<file path="src/rtl/conv_pkg.sv">
// Shared definitions for the convolution datapath: default widths, partial-sum
// type and constant helper functions used to size counters and saturation limits.
package conv_pkg;

    localparam int DEF_BW2 = 19;
    localparam int DEF_AW  = 22;
    localparam int DEF_OW  = 8;

    typedef logic signed [DEF_BW2-1:0] psum_t;

    function automatic int clog2(input int n);
        int r;
        r = 0;
        for (int v = n - 1; v > 0; v = v >> 1) begin
            r++;
        end
        return r;
    endfunction

    // Counter width that stays legal when the count range collapses to one value.
    function automatic int cnt_width(input int n);
        return (n > 1) ? clog2(n) : 1;
    endfunction

    // Signed OW-bit range: upper limit when want_hi is set, lower limit otherwise.
    function automatic longint sat_limits(input int ow, input bit want_hi);
        longint one;
        one = 1;
        return want_hi ? ((one <<< (ow - 1)) - one) : -(one <<< (ow - 1));
    endfunction

endpackage

</file>
<file path="src/rtl/conv_sync_fifo.sv">
// Synchronous FIFO, DEPTH x W, head read straight from flop storage; a push
// while full is accepted only when a pop frees the slot in the same cycle.
module conv_sync_fifo
    import conv_pkg::*;
#(
    parameter int W     = DEF_OW,
    parameter int DEPTH = 4
) (
    input  logic         i_clk,
    input  logic         i_rst_n,
    input  logic         i_clear,
    input  logic         i_push,
    input  logic [W-1:0] i_data,
    input  logic         i_pop,
    output logic [W-1:0] o_data,
    output logic         o_full,
    output logic         o_empty
);

    localparam int PW = clog2(DEPTH);

    logic [W-1:0]  mem [DEPTH];
    logic [PW-1:0] wr_ptr;
    logic [PW-1:0] rd_ptr;
    logic [PW:0]   count;
    logic          do_push;
    logic          do_pop;

    assign o_empty = (count == '0);
    assign o_full  = (count == (PW+1)'(DEPTH));
    assign do_pop  = i_pop && !o_empty;
    assign do_push = i_push && (!o_full || do_pop);
    assign o_data  = o_empty ? '0 : mem[rd_ptr];

    // NOTE: storage has no reset; the count gates visibility, so stale entries never reach o_data.
    always_ff @(posedge i_clk) begin
        if (do_push) begin
            mem[wr_ptr] <= i_data;
        end
    end

    always_ff @(posedge i_clk or negedge i_rst_n) begin
        if (!i_rst_n) begin
            wr_ptr <= '0;
            rd_ptr <= '0;
            count  <= '0;
        end else if (i_clear) begin
            wr_ptr <= '0;
            rd_ptr <= '0;
            count  <= '0;
        end else begin
            if (do_push) begin
                wr_ptr <= wr_ptr + PW'(1);
            end
            if (do_pop) begin
                rd_ptr <= rd_ptr + PW'(1);
            end
            case ({do_push, do_pop})
                2'b10:   count <= count + (PW+1)'(1);
                2'b01:   count <= count - (PW+1)'(1);
                default: count <= count;
            endcase
        end
    end

endmodule

</file>
<file path="src/rtl/conv_psum_collector.sv">
// Accumulates K row partial sums per pixel, round-shift requantizes, saturates
// to OW bits and queues results. Optional bias input: define CONV_PSUM_BIAS_EN.
module conv_psum_collector
    import conv_pkg::*;
#(
    parameter int BW2   = DEF_BW2,
    parameter int K     = 5,
    parameter int AW    = DEF_AW,
    parameter int OW    = DEF_OW,
    parameter int SW    = 5,
    parameter int DEPTH = 4
) (
    input  logic                    i_clk,
    input  logic                    i_rst_n,
    input  logic                    i_clear,
    input  logic                    i_valid,
    input  logic signed [BW2-1:0]   i_psum,
    input  logic [SW-1:0]           i_shift,
`ifdef CONV_PSUM_BIAS_EN
    input  logic signed [AW-1:0]    i_bias,
`endif
    output logic                    o_valid,
    input  logic                    i_ready,
    output logic [OW-1:0]           o_data,
    output logic [cnt_width(K)-1:0] o_row_cnt,
    output logic                    o_overflow
);

    localparam int RCW = cnt_width(K);
`ifdef CONV_PSUM_BIAS_EN
    localparam int SUMW = AW + 1;
`else
    localparam int SUMW = AW;
`endif
    localparam int RW = SUMW + 1;
    localparam logic signed [RW-1:0] SAT_HI = RW'(sat_limits(OW, 1'b1));
    localparam logic signed [RW-1:0] SAT_LO = RW'(sat_limits(OW, 1'b0));

    logic signed [AW-1:0]   acc;
    logic signed [AW-1:0]   acc_next;
    logic signed [SUMW-1:0] sum_next;
    logic [RCW-1:0]         row_cnt;
    logic                   last_row;
    logic [SW-1:0]          shift_clamped;

    logic                   rq_valid;
    logic signed [SUMW-1:0] rq_sum;
    logic [SW-1:0]          rq_shift;

    logic signed [RW-1:0]   rnd;
    logic signed [RW-1:0]   biased;
    logic signed [RW-1:0]   rounded;
    logic [OW-1:0]          pixel;

    logic                   fifo_full;
    logic                   fifo_empty;
    logic                   push;

    assign acc_next = acc + AW'(i_psum);
`ifdef CONV_PSUM_BIAS_EN
    assign sum_next = SUMW'(acc) + SUMW'(i_psum) + SUMW'(i_bias);
`else
    assign sum_next = acc_next;
`endif
    assign last_row      = (row_cnt == RCW'(K - 1));
    assign shift_clamped = (int'(i_shift) > AW - 1) ? SW'(AW - 1) : i_shift;

    // NOTE: sequential state uses non-blocking assignments so every register samples pre-edge values.
    always_ff @(posedge i_clk or negedge i_rst_n) begin
        if (!i_rst_n) begin
            acc      <= '0;
            row_cnt  <= '0;
            rq_valid <= 1'b0;
            rq_sum   <= '0;
            rq_shift <= '0;
        end else if (i_clear) begin
            acc      <= '0;
            row_cnt  <= '0;
            rq_valid <= 1'b0;
        end else begin
            rq_valid <= i_valid && last_row;
            if (i_valid) begin
                if (last_row) begin
                    acc      <= '0;
                    row_cnt  <= '0;
                    rq_sum   <= sum_next;
                    rq_shift <= shift_clamped;
                end else begin
                    acc     <= acc_next;
                    row_cnt <= row_cnt + RCW'(1);
                end
            end
        end
    end

    // One extra bit of headroom keeps the rounding add from wrapping.
    // NOTE: every always_comb output gets a default first so no latch can be inferred.
    always_comb begin
        rnd     = '0;
        biased  = '0;
        rounded = '0;
        pixel   = '0;
        if (rq_shift != '0) begin
            rnd = RW'(1) <<< (rq_shift - SW'(1));
        end
        biased  = RW'(rq_sum) + rnd;
        rounded = biased >>> rq_shift;
        if (rounded > SAT_HI) begin
            pixel = SAT_HI[OW-1:0];
        end else if (rounded < SAT_LO) begin
            pixel = SAT_LO[OW-1:0];
        end else begin
            pixel = rounded[OW-1:0];
        end
    end

    assign push = rq_valid && !i_clear;

    conv_sync_fifo #(
        .W     (OW),
        .DEPTH (DEPTH)
    ) u_fifo (
        .i_clk   (i_clk),
        .i_rst_n (i_rst_n),
        .i_clear (i_clear),
        .i_push  (push),
        .i_data  (pixel),
        .i_pop   (i_ready),
        .o_data  (o_data),
        .o_full  (fifo_full),
        .o_empty (fifo_empty)
    );

    // A full FIFO only drops the pixel when no pop frees a slot in the same cycle.
    always_ff @(posedge i_clk or negedge i_rst_n) begin
        if (!i_rst_n) begin
            o_overflow <= 1'b0;
        end else if (i_clear) begin
            o_overflow <= 1'b0;
        end else if (push && fifo_full && !i_ready) begin
            o_overflow <= 1'b1;
        end
    end

    assign o_valid   = !fifo_empty;
    assign o_row_cnt = row_cnt;

endmodule

</file>
<file path="config.mk">
export PLATFORM = ihp-sg13g2
export DESIGN_NAME = conv_psum_collector
export DESIGN_NICKNAME = d
export VERILOG_FILES = /design/src/rtl/conv_pkg.sv /design/src/rtl/conv_sync_fifo.sv /design/src/rtl/conv_psum_collector.sv
export SDC_FILE = /design/constraint.sdc
export NUM_CORES = 1
export LEC_CHECK = 0
export BUFFER_PORTS_ARGS = -buffer_cell sg13g2_buf_2
export CORE_MARGIN = 24
export CORE_UTILIZATION = 50
export CTS_CLUSTER_DIAMETER = 80
export CTS_CLUSTER_SIZE = 4
export DETAILED_ROUTE_END_ITERATION = 8
export HOLD_SLACK_MARGIN = 0.05
export PLACE_DENSITY = 0.7
export SETUP_SLACK_MARGIN = 0.1
export SLEW_MARGIN = 30
export SYNTH_ARGS = -nofsm -noshare
export SYNTH_HDL_FRONTEND = slang
export SYNTH_SLANG_ARGS = --single-unit
</file>
<file path="constraint.sdc">
create_clock -name i_clk -period 2.86 [get_ports i_clk]
set_input_delay 0.572 -clock i_clk [delete_from_list [all_inputs] [get_ports i_clk]]
set_output_delay 0.572 -clock i_clk [all_outputs]
set_load 0.02 [all_outputs]
</file>
<file path="ihp-sg13g2_excerpts/config.mk">
# Excerpt of ihp-sg13g2/config.mk
# The design's config.mk overrides what is set with ?=.
export DONT_USE_CELLS += \
sg13g2_lgcp_1 \
sg13g2_sighold \
sg13g2_slgcp_1 \
sg13g2_dfrbp_2
export MIN_ROUTING_LAYER    ?= Metal2
export MAX_ROUTING_LAYER    ?= Metal5
</file>
<file path="ihp-sg13g2_excerpts/tech.lef">
# Excerpt of ihp-sg13g2/lef/sg13g2_tech.lef
LAYER Metal1
  TYPE ROUTING ;
  DIRECTION HORIZONTAL ;
  PITCH 0.42 ;
  WIDTH 0.16 ;
END Metal1
LAYER Metal2
  TYPE ROUTING ;
  DIRECTION VERTICAL ;
  PITCH 0.48 ;
  WIDTH 0.20 ;
END Metal2
LAYER Metal3
  TYPE ROUTING ;
  DIRECTION HORIZONTAL ;
  PITCH 0.42 ;
  WIDTH 0.20 ;
END Metal3
LAYER Metal4
  TYPE ROUTING ;
  DIRECTION VERTICAL ;
  PITCH 0.48 ;
  WIDTH 0.20 ;
END Metal4
LAYER Metal5
  TYPE ROUTING ;
  DIRECTION HORIZONTAL ;
  PITCH 0.42 ;
  WIDTH 0.20 ;
END Metal5
# Excerpt of ihp-sg13g2/lef/sg13g2_stdcell.lef
SITE CoreSite
  CLASS CORE ;
  SIZE 0.48 BY 3.78 ;
END CoreSite
</file>
<file path="ihp-sg13g2_excerpts/setRC.tcl">
# Excerpt of ihp-sg13g2/setRC.tcl
# kohm/um and pF/um, for estimates until the routed wires are extracted.
set_layer_rc -layer Metal2 -resistance 2.53519E-03 -capacitance 1.69121E-04
set_layer_rc -layer Metal3 -resistance 1.54329E-03 -capacitance 1.82832E-04
set_layer_rc -layer Metal4 -resistance 6.31424E-04 -capacitance 1.66454E-04
set_layer_rc -layer Metal5 -resistance 6.84051E-04 -capacitance 8.57431E-05
set_wire_rc -signal -resistance 2.07259E-03 -capacitance 1.73072E-04
set_wire_rc -clock -resistance 2.48603E-03 -capacitance 1.44812E-04
</file>
<file path="ihp-sg13g2_excerpts/cells.lib">
/* Excerpt of the cell library that the flow read, with its values unchanged. Cells: for some kinds
   of gate, the type with the most instances after synthesis (run 1). Some cells of the worst setup
   path after synthesis (run 1) are included. Some of that path's arcs have their delay table, in
   full. Everything else is left out. */
/* ihp-sg13g2/lib/sg13g2_stdcell_typ_1p20V_25C.lib */
library (sg13g2_stdcell_typ_1p20V_25C) {
  delay_model : table_lookup;
  capacitive_load_unit (1,pf);
  leakage_power_unit : "1pW";
  time_unit : "1ns";
  voltage_unit : "1V";
  input_threshold_pct_fall : 50;
  input_threshold_pct_rise : 50;
  nom_temperature : 25;
  nom_voltage : 1.2;
  output_threshold_pct_fall : 50;
  output_threshold_pct_rise : 50;
  slew_lower_threshold_pct_fall : 20;
  slew_lower_threshold_pct_rise : 20;
  slew_upper_threshold_pct_fall : 80;
  slew_upper_threshold_pct_rise : 80;
  operating_conditions (sg13g2_stdcell_typ_1p20V_25C) {
    process : 1;
    temperature : 25;
    voltage : 1.2;
  }
  lu_table_template (TIMING_DELAY_7x7ds1) {
    variable_1 : input_net_transition;
    variable_2 : total_output_net_capacitance;
  }
  cell (sg13g2_a21oi_1) {
    area : 9.072;
    cell_leakage_power : 114.477;
    pin (Y) {
      direction : "output";
      function : "!((A1*A2)+B1)";
    }
    pin (A1) {
      direction : "input";
      capacitance : 0.00301392;
    }
    pin (A2) {
      direction : "input";
      capacitance : 0.00304949;
    }
    pin (B1) {
      direction : "input";
      capacitance : 0.00287829;
    }
  }
  cell (sg13g2_buf_8) {
    area : 23.5872;
    pin (X) {
      direction : "output";
      function : "A";
      timing () {
        related_pin : "A";
        timing_sense : positive_unate;
        timing_type : combinational;
        cell_fall (TIMING_DELAY_7x7ds1) {
          index_1 ("0.0186, 0.0966, 0.174, 0.3294, 0.6408, 1.263, 2.5074");
          index_2 ("0.001, 0.1872, 0.312, 0.5184, 0.864, 1.44, 2.4");
          values ( \
            "0.0630408, 0.128584, 0.164302, 0.222447, 0.319423, 0.480942, 0.749679", \
            "0.100198, 0.166951, 0.202729, 0.260967, 0.357986, 0.519298, 0.787991", \
            "0.124937, 0.193854, 0.229647, 0.287936, 0.384826, 0.546217, 0.814808", \
            "0.160674, 0.234479, 0.270332, 0.328381, 0.425315, 0.58644, 0.855168", \
            "0.209615, 0.292884, 0.329405, 0.386781, 0.483137, 0.643491, 0.912004", \
            "0.270826, 0.368124, 0.405768, 0.465241, 0.5607, 0.720198, 0.98756", \
            "0.347584, 0.465706, 0.509064, 0.569767, 0.666411, 0.82741, 1.09411" \
          );
        }
      }
    }
    pin (A) {
      direction : "input";
      capacitance : 0.00856578;
    }
  }
  cell (sg13g2_dfrbpq_1) {
    area : 48.9888;
    cell_leakage_power : 510.516;
    pin (Q) {
      direction : "output";
      function : "IQ";
      timing () {
        related_pin : "CLK";
        timing_sense : non_unate;
        timing_type : rising_edge;
        cell_fall (TIMING_DELAY_7x7ds1) {
          index_1 ("0.0186, 0.0966, 0.174, 0.3294, 0.6408, 1.263, 2.5074");
          index_2 ("0.001, 0.0234, 0.039, 0.0648, 0.108, 0.18, 0.3");
          values ( \
            "0.154285, 0.209118, 0.243731, 0.300859, 0.396453, 0.555453, 0.820278", \
            "0.191894, 0.246853, 0.281603, 0.338701, 0.434144, 0.593605, 0.857955", \
            "0.217177, 0.272107, 0.306819, 0.363899, 0.459339, 0.618299, 0.883161", \
            "0.253708, 0.308658, 0.343414, 0.400468, 0.495945, 0.654813, 0.919667", \
            "0.304544, 0.359502, 0.394272, 0.451322, 0.546755, 0.705678, 0.97054", \
            "0.373717, 0.428682, 0.463415, 0.520528, 0.615938, 0.774976, 1.03977", \
            "0.460282, 0.51517, 0.549932, 0.607023, 0.702482, 0.861511, 1.12629" \
          );
        }
      }
    }
    pin (CLK) {
      direction : "input";
      capacitance : 0.00276968;
    }
    pin (D) {
      direction : "input";
      capacitance : 0.00141962;
    }
    pin (RESET_B) {
      direction : "input";
      capacitance : 0.00508666;
    }
    ff (IQ,IQN) {
      clear : "RESET_B'";
      clocked_on : "CLK";
      next_state : "D";
    }
  }
  cell (sg13g2_nand2_1) {
    area : 7.2576;
    cell_leakage_power : 81.2456;
    pin (Y) {
      direction : "output";
      function : "!(A*B)";
      timing () {
        related_pin : "B";
        timing_sense : negative_unate;
        timing_type : combinational;
        cell_fall (TIMING_DELAY_7x7ds1) {
          index_1 ("0.0186, 0.0966, 0.174, 0.3294, 0.6408, 1.263, 2.5074");
          index_2 ("0.001, 0.0234, 0.039, 0.0648, 0.108, 0.18, 0.3");
          values ( \
            "0.0350609, 0.128175, 0.191859, 0.297118, 0.473446, 0.766725, 1.25585", \
            "0.0596944, 0.16506, 0.229528, 0.335047, 0.5114, 0.805367, 1.2942", \
            "0.0739712, 0.196359, 0.264002, 0.370969, 0.547623, 0.84148, 1.33094", \
            "0.0923331, 0.247586, 0.323694, 0.43819, 0.618674, 0.913244, 1.40263", \
            "0.116725, 0.327295, 0.421046, 0.55329, 0.750662, 1.05624, 1.54838", \
            "0.151386, 0.445147, 0.56843, 0.735453, 0.970356, 1.31214, 1.83084", \
            "0.202186, 0.606791, 0.781096, 1.00635, 1.30755, 1.72415, 2.31785" \
          );
        }
      }
    }
    pin (A) {
      direction : "input";
      capacitance : 0.00288593;
    }
    pin (B) {
      direction : "input";
      capacitance : 0.00297812;
    }
  }
  cell (sg13g2_nor2_1) {
    area : 7.2576;
    cell_leakage_power : 82.9235;
    pin (Y) {
      direction : "output";
      function : "!(A+B)";
    }
    pin (A) {
      direction : "input";
      capacitance : 0.00304068;
    }
    pin (B) {
      direction : "input";
      capacitance : 0.00291906;
    }
  }
  cell (sg13g2_o21ai_1) {
    area : 9.072;
    cell_leakage_power : 126.64;
    pin (Y) {
      direction : "output";
      function : "!((A1+A2)*B1)";
    }
    pin (A1) {
      direction : "input";
      capacitance : 0.00337155;
    }
    pin (A2) {
      direction : "input";
      capacitance : 0.0033406;
    }
    pin (B1) {
      direction : "input";
      capacitance : 0.00320963;
    }
  }
}
</file>
* Cells and area after synthesis (run 1), for the excerpt's cell types *
cells by type
  cell type                      count  area of all instances (µm²)
  o21ai_1                        140    1270.1
  nand2_1                        118    856.4
  nor2_1                         101    733.0
  dfrbpq_1                       93     4556.0
  a21oi_1                        74     671.3
  buf_8                          11     259.5
  types not in the excerpt (37)  672    7867.6
  all cells                      1209   16213.9

* Slew, load and delay along the worst setup path after synthesis (run 1) *
Ideal clock, no wire load.

launch
  path kind = flip-flop to flip-flop
  launch clock arrival = 0.0000 ns

arc by arc
  cell type  pins      edge in and out  slew at the input (ns)  load (pF)  cell delay (ns)
  dfrbpq_1   CLK -> Q  rise -> fall     0.0000                  0.0084     0.1635
  buf_8      A -> X    fall -> fall     0.0358                  0.0297     0.0814
  or2_1      A -> X    fall -> fall     0.0272                  0.0064     0.1115
  buf_4      A -> X    fall -> fall     0.0378                  0.0326     0.0937
  nor3_2     B -> Y    fall -> rise     0.0399                  0.0035     0.0828
  o21ai_1    A2 -> Y   rise -> fall     0.0625                  0.0080     0.0839
  or4_1      B -> X    fall -> fall     0.0717                  0.0036     0.2093
  buf_4      A -> X    fall -> fall     0.0440                  0.0291     0.0942
  a21oi_1    A1 -> Y   fall -> rise     0.0375                  0.0027     0.0630
  buf_2      A -> X    rise -> rise     0.0528                  0.0343     0.1238
  a21o_2     A1 -> X   rise -> rise     0.0804                  0.0087     0.1293
  buf_8      A -> X    rise -> rise     0.0374                  0.0212     0.0729
  nand2_1    B -> Y    rise -> fall     0.0250                  0.0060     0.0579
  a221oi_1   B2 -> Y   fall -> rise     0.0510                  0.0039     0.1449
  buf_4      A -> X    rise -> rise     0.1190                  0.0215     0.1382
  a221oi_1   B1 -> Y   rise -> fall     0.0426                  0.0058     0.0765
  nor4_2     A -> Y    fall -> rise     0.0910                  0.0031     0.1474
  a221oi_1   B2 -> Y   rise -> fall     0.0928                  0.0058     0.1005
  nor4_2     A -> Y    fall -> rise     0.0881                  0.0053     0.1599
  or2_2      B -> X    rise -> rise     0.1112                  0.0087     0.1194
  buf_8      A -> X    rise -> rise     0.0352                  0.0321     0.0761
  a21oi_2    A2 -> Y   rise -> fall     0.0301                  0.0113     0.0669
  mux2_1     A0 -> X   fall -> fall     0.0677                  0.0014     0.1185

end of the path
  arrival = 2.5157 ns
  data required time = 2.7380 ns
  slack = 0.2224 ns

==> Implementation_results.wiki, run 1 <==
{| class="wikitable"
! Metric !! Value
|-
| WL final || 36900 um
|-
| Gpl congestion || 0.520
|-
| CTS tree || done
|-
| Area inside the core boundary || 0.0313 mm2
|-
| Most frequent cell after synthesis || sg13g2_o21ai_1
|-
| Vias in the first global route || 9439
|-
| Cell count after synthesis || 1209
|-
| Length of the first detailed-routing pass in iterations || 5
|-
| Register bit total from synthesis || 93
|-
| Cell type with the largest total area after synthesis || sg13g2_dfrbpq_1
|-
| Switching share of total power || 22.6%
|-
| Full die area || 0.0520 mm2
|-
| Worst-skew pair later-pin latency || 0.31 ns
|-
| Total I/O pin count || 42
|-
| Clk network pwr share || 31.8%
|-
| Chip height || 228 um
|-
| Critical path capture point type || flop
|-
| Leakage power total || 850 nW
|-
| Power Density || 203 mW/mm2
|-
| Final worst setup slack || -0.243 ns
|-
| Layout Nets || 1546
|-
| Final hold vios || 0
|-
| Final critical-path required period || 3.10 ns
|-
| Total internal power || 0.00301 W
|-
| Fraction of the cycle the final worst path needs || 109%
|-
| Final count of pins violating max slew || 0
|-
| Psw || 0.000879 W
|-
| Cell types with the highest counts after synthesis || sg13g2_o21ai_1 (140), sg13g2_nand2_1 (118), sg13g2_nor2_1 (101), sg13g2_dfrbpq_1 (93), sg13g2_a21oi_1 (74)
|-
| Worst ir drop on vdd || 5.80 mV
|-
| Root Buffer Master || sg13g2_buf_8
|-
| Mean instance size in the synthesized netlist || 13.4 um2
|-
| Global routing usage summed across all routing layers || 9.51%
|-
| Post-Route Hold Slack || 0.284 ns
|-
| DRC errors left || 0
|-
| Initial antenna violation count || 0
|-
| Cts bufs inserted || 17
|-
| Max Cap Viol || 0
|-
| DRC violation total after the first TritonRoute iteration || 644
|-
| Number of distinct library cells after synthesis || 43
|-
| Number of failing setup endpoints in the final timing report || 28
|-
| Worst min-delay path class || flop to flop
|-
| Clock-pin slew of the registers on the worst-case setup and hold paths || 0.03 ns
|-
| Required time worst endpoint || 3.05 ns
|-
| Setup repair after global routing missed its margin || true
|-
| Violated checks || max-fanout violations, negative setup slack
|-
| Total number of placement rows || 46
|-
| Worst clock skew || 0.0158 ns
|-
| Port Buf Inserts || 41
|-
| Nature of the critical path startpoint || flop
|-
| Dominant cells by area after synthesis || sg13g2_dfrbpq_1 (28%), sg13g2_o21ai_1 (7.8%), sg13g2_nand2_1 (5.3%)
|-
| Setup WS pre-CTS || -0.208 ns
|-
| Pins over their fanout limit || 1
|-
| Share of layout cells above drive strength 1 || 9.88%
|-
| Width of the chip || 228 um
|-
| Number of antenna cells inserted || 0
|-
| Number of vias in the routed layout || 9620
|-
| Number of routed nets with antenna violations || 0
|-
| Syn-to-layout area delta || 18.2%
|-
| F_max || 322 MHz
|-
| Sequential fraction of design power || 48.8%
|-
| Pin count of the biggest net entering global routing || 17
|-
| Average wire length per cell after detail routing || 24.3 um
|-
| Level count of the clock H-tree || 4
|-
| Global route total overflow || 0
|-
| Outcome || finished with violations
|-
| Primary FF master, synth || sg13g2_dfrbpq_1
|-
| Number of clock sinks || 93
|-
| Share of power burned in combinational logic || 19.3%
|-
| Worst slew slack as a fraction of its limit || 81.8%
|-
| Proportion of synthesized chip area in sequential cells || 28.1%
|-
| WS Path Type || flop to flop
|-
| Area share of the leading cell type in the synthesized netlist || 28.1%
|-
| HPWL after detailed placement || 29000 um
|-
| Maximum number of buffers from clock root to sink || 2
|-
| Worst-Margin Slew || 0.457 ns
|-
| Crit path arrival time || 3.29 ns
|-
| Finished Core Util || 61.3%
|-
| Vias per inst || 6.34
|-
| Top fanout value on the critical path || 5
|-
| YS warnings || 1
|-
| Global-route wire length before repair || 59100 um
|-
| Initial cell density of the core || 51.8%
|-
| Number of tap cells inserted || 0
|-
| Post-synthesis instance area || 0.0162 mm2
|}
[per-stage QoR]
step / cell area, um2 / TNS [ns] / std cells / power, W
6_report: 19200 / -6.08 / 1518 / 0.00389
5_1_grt: 19200 / -9.70 / 1518 / 0.00404
4_1_cts: 19000 / -2.53 / 1507 / 0.00388
3_5_place_dp: 17700 / -5.22 / 1428 / 0.00261
3_3_place_gp: 17700 / -4.43 / 1428 / 0.00260
2_1_floorplan: 16400 / 0 / 1240 / 0.00241
[placed cells by master (no fill, tap or decap), types with 6 or more instances in the layout]
master | synthesis | routed
sg13g2_buf_8 | 11 | 12
sg13g2_buf_2 | 16 | 67
sg13g2_nand3b_1 | 11 | 11
sg13g2_nand2_1 | 118 | 117
sg13g2_or2_1 | 32 | 32
sg13g2_buf_4 | 11 | 6
sg13g2_a22oi_1 | 38 | 38
sg13g2_a221oi_1 | 29 | 29
sg13g2_and3_1 | 9 | 8
sg13g2_nor4_2 | 4 | 6
sg13g2_nand4_1 | 16 | 16
sg13g2_dfrbpq_1 | 93 | 88
sg13g2_xnor2_1 | 51 | 51
sg13g2_mux4_1 | 15 | 15
sg13g2_xor2_1 | 19 | 19
sg13g2_a21oi_2 | 10 | 14
sg13g2_inv_1 | 48 | 51
sg13g2_and2_1 | 40 | 40
sg13g2_nor2_2 | 5 | 7
sg13g2_o21ai_1 | 140 | 140
sg13g2_nor4_1 | 12 | 10
sg13g2_buf_1 | 73 | 286
sg13g2_nor2b_1 | 15 | 15
sg13g2_or3_1 | 21 | 21
sg13g2_a21oi_1 | 74 | 70
sg13g2_buf_16 | 1 | 16
sg13g2_nor3_1 | 27 | 26
sg13g2_nand2b_1 | 24 | 23
sg13g2_nand3_1 | 41 | 41
sg13g2_tiehi | 1 | 32
sg13g2_nor2_1 | 101 | 99
sg13g2_a21o_1 | 37 | 37
sg13g2_mux2_1 | 46 | 46
[cell families after synthesis]
group | count (synthesis) | share of synthesized area, %
other cells | 1 | 0.0448
buf+inv | 163 | 8.80
flops | 93 | 28.1
simple gates | 491 | 27.0
mux | 61 | 8.67
compound gates | 330 | 21.1
xor+xnor | 70 | 6.27
[power by group through the flow]
stage	sequential [W]	combinational [W]	clock (W)
2_1_floorplan	0.00188	0.000533	0
3_3_place_gp	0.00191	0.000689	0
3_5_place_dp	0.00191	0.000699	0
4_1_cts	0.00190	0.000730	0.00126
5_1_grt	0.00190	0.000822	0.00131
6_report	0.00190	0.000751	0.00124
[critical path, cell delays in order, from the launching register on]
cell and delay [ns]:
sg13g2_dfrbpq_2 0.21, sg13g2_nand3b_1 0.17, sg13g2_buf_2 0.12, sg13g2_buf_1 0.07, sg13g2_or2_1 0.12, sg13g2_a221oi_1 0.17, sg13g2_buf_1 0.12, sg13g2_nor4_2 0.06
sg13g2_a221oi_1 0.23, sg13g2_buf_8 0.14, sg13g2_buf_1 0.07, sg13g2_or3_1 0.08, sg13g2_nand3_1 0.10, sg13g2_a221oi_1 0.29, sg13g2_nand3_1 0.14, sg13g2_a22oi_1 0.11
sg13g2_a221oi_1 0.13, sg13g2_nor4_2 0.18, sg13g2_or2_2 0.14, sg13g2_buf_4 0.10, sg13g2_a21oi_2 0.08, sg13g2_mux2_1 0.13
[layer usage]
layer | vias up | global-route usage, % | wire, um | share of wire, %
Metal2 | 4346 | 23.1 | 17900 | 48
Metal1 | 4889 | - | - | -
Metal5 | - | 0 | 29 | 0.079
Metal3 | 380 | 15.5 | 16800 | 45
Metal4 | 5 | 0.263 | 2220 | 6.0
[cell type report]
class / instances / area (um2)
multi-input combinational: 952 / 10300
inverter: 51 / 287
clock buffer: 17 / 749
timing repair buffer: 370 / 3030
clock inverter: 3 / 16.3
tie: 32 / 232
sequential: 93 / 4570
fill: 1736 / 12100
[flip-flops by register name, summed over array words and instances, names as in the netlist]
name	cells
u_fifo.wr_ptr	2
acc	22
u_fifo.mem	32
rq_valid	1
rq_shift	5
u_fifo.count	3
u_fifo.rd_ptr	2
o_overflow	1
rq_sum	22
o_row_cnt	3
[path summary, 6_finish.rpt]
path | start | to | slack (ns) | cells past startpoint
max | rq_shift[4]$_DFFE_PN0P_ | u_fifo.mem[2][0]$_DFFE_PP_ | -0.24 | 21
min | u_fifo.mem[3][3]$_DFFE_PP_ | u_fifo.mem[3][3]$_DFFE_PP_ | 0.28 | 2
max reg2reg | rq_shift[4]$_DFFE_PN0P_ | u_fifo.mem[2][0]$_DFFE_PP_ | -0.24 | 21
min reg2reg | u_fifo.mem[3][3]$_DFFE_PP_ | u_fifo.mem[3][3]$_DFFE_PP_ | 0.28 | 2
max in group asynchronous | i_rst_n | rq_shift[2]$_DFFE_PN0P_ | 1.60 | 4
min in group asynchronous | i_rst_n | acc[0]$_DFFE_PN0P_ | 0.51 | 1
[timing repair]
| item | in CTS | in global routing |
|---|---|---|
| setup buffers | 59 | 11 |
| endpoints found under the setup margin | 28 | 30 |
| pin swaps | 30 | 19 |
| hold buffers | 0 | 0 |
| resized for setup | 16 | 12 |
Note: power is estimated with default switching activity, not from simulation.
==> inputs of run 2 (changes only) <==
--- a/config.mk
+++ b/config.mk
@@ -6,7 +6,7 @@
 export NUM_CORES = 1
 export LEC_CHECK = 0
 export BUFFER_PORTS_ARGS = -buffer_cell sg13g2_buf_2
-export CORE_MARGIN = 24
+export CORE_MARGIN = 25
 export CORE_UTILIZATION = 50
 export CTS_CLUSTER_DIAMETER = 80
 export CTS_CLUSTER_SIZE = 4
==> run 2 against run 1 <==
Net effect: the run still ends with max-fanout violations, negative setup slack unresolved; via count hardly changed; sequential power hardly changed; clock skew shrank 0.0038 ns; count of clock-buffer cells in the layout did not move; critical path depth increased by 1; sequential share of layout area is 0.25 points higher; die area is 1.8% higher; core utilization down 1.8 points; largest cell class unchanged.
==> Implementation_results.wiki, run 2 (synthesized netlist as in run 1, its figures left out) <==
{| class="wikitable"
! Metric !! Value
|-
| Worst clock skew || 0.0120 ns (-0.00384 ns)
|-
| Worst-Margin Slew || 0.485 ns (+0.0279 ns)
|-
| Area inside the core boundary || 0.0319 mm2 (+1.9%)
|-
| Pin count of the biggest net entering global routing || 17 (unchanged)
|-
| Clock-pin slew of the registers on the worst-case setup and hold paths || 0.03 ns (about the same)
|-
| Average wire length per cell after detail routing || 23.9 um (-1.5%)
|-
| Port Buf Inserts || 41 (unchanged)
|-
| Critical-path cell with the highest stage delay || sg13g2_or4_1
|-
| Number of tap cells inserted || 0 (unchanged)
|-
| Most common cell on crit path || sg13g2_a221oi_1
|-
| Level count of the clock H-tree || 4 (unchanged)
|-
| Peak per-stage delay on the critical path || 0.29 ns (about the same)
|-
| Nature of the critical path startpoint || flop
|-
| Final count of pins violating max slew || 0 (unchanged)
|-
| Max Cap Viol || 0 (unchanged)
|-
| Kind of cell adding the most delay to the critical path || compound AO/OA/AOI/OAI gates
|-
| Critical path capture point type || flop
|-
| Total I/O pin count || 42 (unchanged)
|-
| Setup repair after global routing missed its margin || true
|-
| Pins over their fanout limit || 1 (unchanged)
|-
| Final hold vios || 0 (unchanged)
|-
| Fraction of the cycle the final worst path needs || 105% (-3.8 points)
|-
| Register ranked first by flip-flop count || u_fifo.mem
|-
| Initial cell density of the core || 50.8% (-0.97 points)
|-
| Flip-flop count of the largest register, all copies and words added || 32 (unchanged)
|-
| Cts bufs inserted || 17 (unchanged)
|-
| Worst ir drop on vdd || 14.1 mV (+140%)
|-
| Width of the chip || 230 um (+0.88%)
|-
| Global route total overflow || 0 (unchanged)
|-
| Share of layout cells above drive strength 1 || 9.68% (-0.20 points)
|-
| Violated checks || max-fanout violations, negative setup slack
|-
| DRC errors left || 0 (unchanged)
|-
| Syn-to-layout area delta || 17.0%
|-
| Layout Nets || 1526 (-1.3%)
|-
| Length of the first detailed-routing pass in iterations || 5 (unchanged)
|-
| Root Buffer Master || sg13g2_buf_8
|-
| Sequence of cells on the critical path || buf_8 -> nand3b_1 -> buf_1 -> inv_2 -> a221oi_1 -> or4_1 -> buf_2 -> a221oi_1 -> buf_2 -> a21oi_2 -> a221oi_1 -> a221oi_1 -> buf_1 -> buf_1 -> o21ai_1 -> nand4_1 -> o21ai_1 -> and3_1 -> a21oi_2 -> buf_8 -> a21oi_2 -> mux2_1
|-
| Worst min-delay path class || flop to flop
|-
| Setup Total Neg Slack || -3.13 ns (+2.95 ns)
|-
| Worst slew slack as a fraction of its limit || 80.7% (-1.1 points)
|-
| Initial antenna violation count || 0 (unchanged)
|-
| Worst-skew pair later-pin latency || 0.31 ns (about the same)
|-
| Placed cell count || 1451 (+1.6%)
|-
| WS Path Type || flop to flop
|-
| Fin cells || 1498 (-1.3%)
|-
| Total number of placement rows || 47 (+2.2%)
|-
| Number of failing setup endpoints in the final timing report || 28 (unchanged)
|-
| Outcome || finished with violations
|-
| Top fanout value on the critical path || 8 (+3)
|-
| Full die area || 0.0529 mm2 (+1.8%)
|-
| Most used cells in the layout excluding fill and tap cells || sg13g2_buf_1 (270), sg13g2_o21ai_1 (140), sg13g2_nand2_1 (118)
|-
| Leading cell type in the layout, fill and taps excluded || sg13g2_buf_1
|-
| Power Density || 204 mW/mm2 (+0.49%)
|-
| Required time worst endpoint || 3.04 ns (about the same)
|-
| Design Power || 0.00386 W (-0.58%)
|-
| Maximum number of buffers from clock root to sink || 2 (unchanged)
|-
| Bufs and invs on worst path || 8 (+2)
|-
| Finished Core Util || 59.5% (-1.8 points)
|-
| Final worst setup slack || -0.135 ns (+0.108 ns)
|-
| Number of clock sinks || 93 (unchanged)
|-
| Number of vias in the routed layout || 9615 (-0.052%)
|-
| Global-route wire length before repair || 57700 um (-2.3%)
|-
| Chip height || 230 um (+0.88%)
|-
| Number of buffers inserted for hold repair after clock tree synthesis || 0 (unchanged)
|-
| Registers with the most flip-flops || u_fifo.mem x32, acc x22, rq_sum x22
|-
| HPWL after detailed placement || 29200 um (+0.83%)
|-
| # fillers || 1754 (+1.0%)
|-
| Vias in the first global route || 9203 (-2.5%)
|-
| Final critical-path required period || 3.00 ns (-0.108 ns)
|-
| Number of antenna cells inserted || 0 (unchanged)
|-
| Number of routed nets with antenna violations || 0 (unchanged)
|-
| Crit path arrival time || 3.18 ns (-0.11 ns)
|-
| CTS tree || done
|-
| Global routing usage summed across all routing layers || 9.16% (-0.35 points)
|-
| Vias per inst || 6.42 (+1.3%)
|-
| F_max || 334 MHz (+3.6%)
|-
| DRC violation total after the first TritonRoute iteration || 639 (-0.78%)
|-
| Leakage power total || 909 nW (+6.9%)
|-
| Gpl congestion || 0.535 (+2.9%)
|-
| WL final || 35900 um (-2.8%)
|}
run 2: changes by cell type in the layout (fill, tap and decap cells not counted), sizes merged:
cell	change
buf	-20
run 2: final cells by class:
cell class / count / area [um2] / area share [%]
clock buffer: 17 / 749 / 3.95
tie: 32 / 232 / 1.22
clock inverter: 3 / 16.3 / 0.0861
inverter: 51 / 288 / 1.52
timing repair buffer: 350 / 2820 / 14.9
multi-input combinational: 952 / 10300 / 54.3
sequential: 93 / 4560 / 24.1
run 2: where the power goes:
group | internal (W) | total, W | switching (W)
sequential | 0.00184 | 0.00189 | 0.0000536
combinational | 0.000314 | 0.000735 | 0.000421
clock | 0.000841 | 0.00123 | 0.000392
run 2: layer usage:
layer | part of all wire [%] | vias up | wire [um] | GRT usage, %
Metal1 | - | 4852 | - | -
Metal2 | 49 | 4328 | 17400 | 22.9
Metal3 | 45 | 427 | 16000 | 14.6
Metal4 | 6.7 | 8 | 2390 | 0.0835
Metal5 | 0.16 | - | 59 | 0
run 2: path summary, 6_finish.rpt:
path	startpoint	endpoint	slack, ns	cells past startpoint
max	rq_shift[0]$_DFFE_PN0P_	u_fifo.mem[3][0]$_DFFE_PP_	-0.14	22
min in group asynchronous	i_rst_n	acc[10]$_DFFE_PN0P_	0.52	1
min reg2reg	u_fifo.mem[1][7]$_DFFE_PP_	u_fifo.mem[1][7]$_DFFE_PP_	0.28	2
max in group asynchronous	i_rst_n	u_fifo.wr_ptr[0]$_DFFE_PN0P_	1.62	4
min	u_fifo.mem[1][7]$_DFFE_PP_	u_fifo.mem[1][7]$_DFFE_PP_	0.28	2
max reg2reg	rq_shift[0]$_DFFE_PN0P_	u_fifo.mem[3][0]$_DFFE_PP_	-0.14	22
run 2: timing repair:
item                                    4_1_cts  5_1_grt
pin swaps                                    31        4
endpoints found under the setup margin       28       28
setup buffers                                23        4
hold endpoints to repair                      0        0
resized for setup                            20        5
run 2: worst register-to-register path, stage delays in order (launching register included):
cell and delay [ns]:
sg13g2_dfrbpq_2 0.19, sg13g2_buf_8 0.08, sg13g2_nand3b_1 0.15, sg13g2_buf_1 0.11, sg13g2_inv_2 0.03, sg13g2_a221oi_1 0.07
sg13g2_or4_1 0.29, sg13g2_buf_2 0.11, sg13g2_a221oi_1 0.13, sg13g2_buf_2 0.13, sg13g2_a21oi_2 0.07, sg13g2_a221oi_1 0.21
sg13g2_a221oi_1 0.19, sg13g2_buf_1 0.12, sg13g2_buf_1 0.07, sg13g2_o21ai_1 0.10, sg13g2_nand4_1 0.14, sg13g2_o21ai_1 0.11
sg13g2_and3_1 0.15, sg13g2_a21oi_2 0.10, sg13g2_buf_8 0.11, sg13g2_a21oi_2 0.10, sg13g2_mux2_1 0.13
run 2: per-stage QoR:
stage	hold WS, ns	worst slack [ns]	cell area (um2)
3_3_place_gp	0.271	-0.123	17900
4_1_cts	0.285	-0.0746	18900
6_report	0.282	-0.135	19000
5_1_grt	0.289	-0.330	19000
2_1_floorplan	0.262	0.222	16400
3_5_place_dp	0.276	-0.177	17900
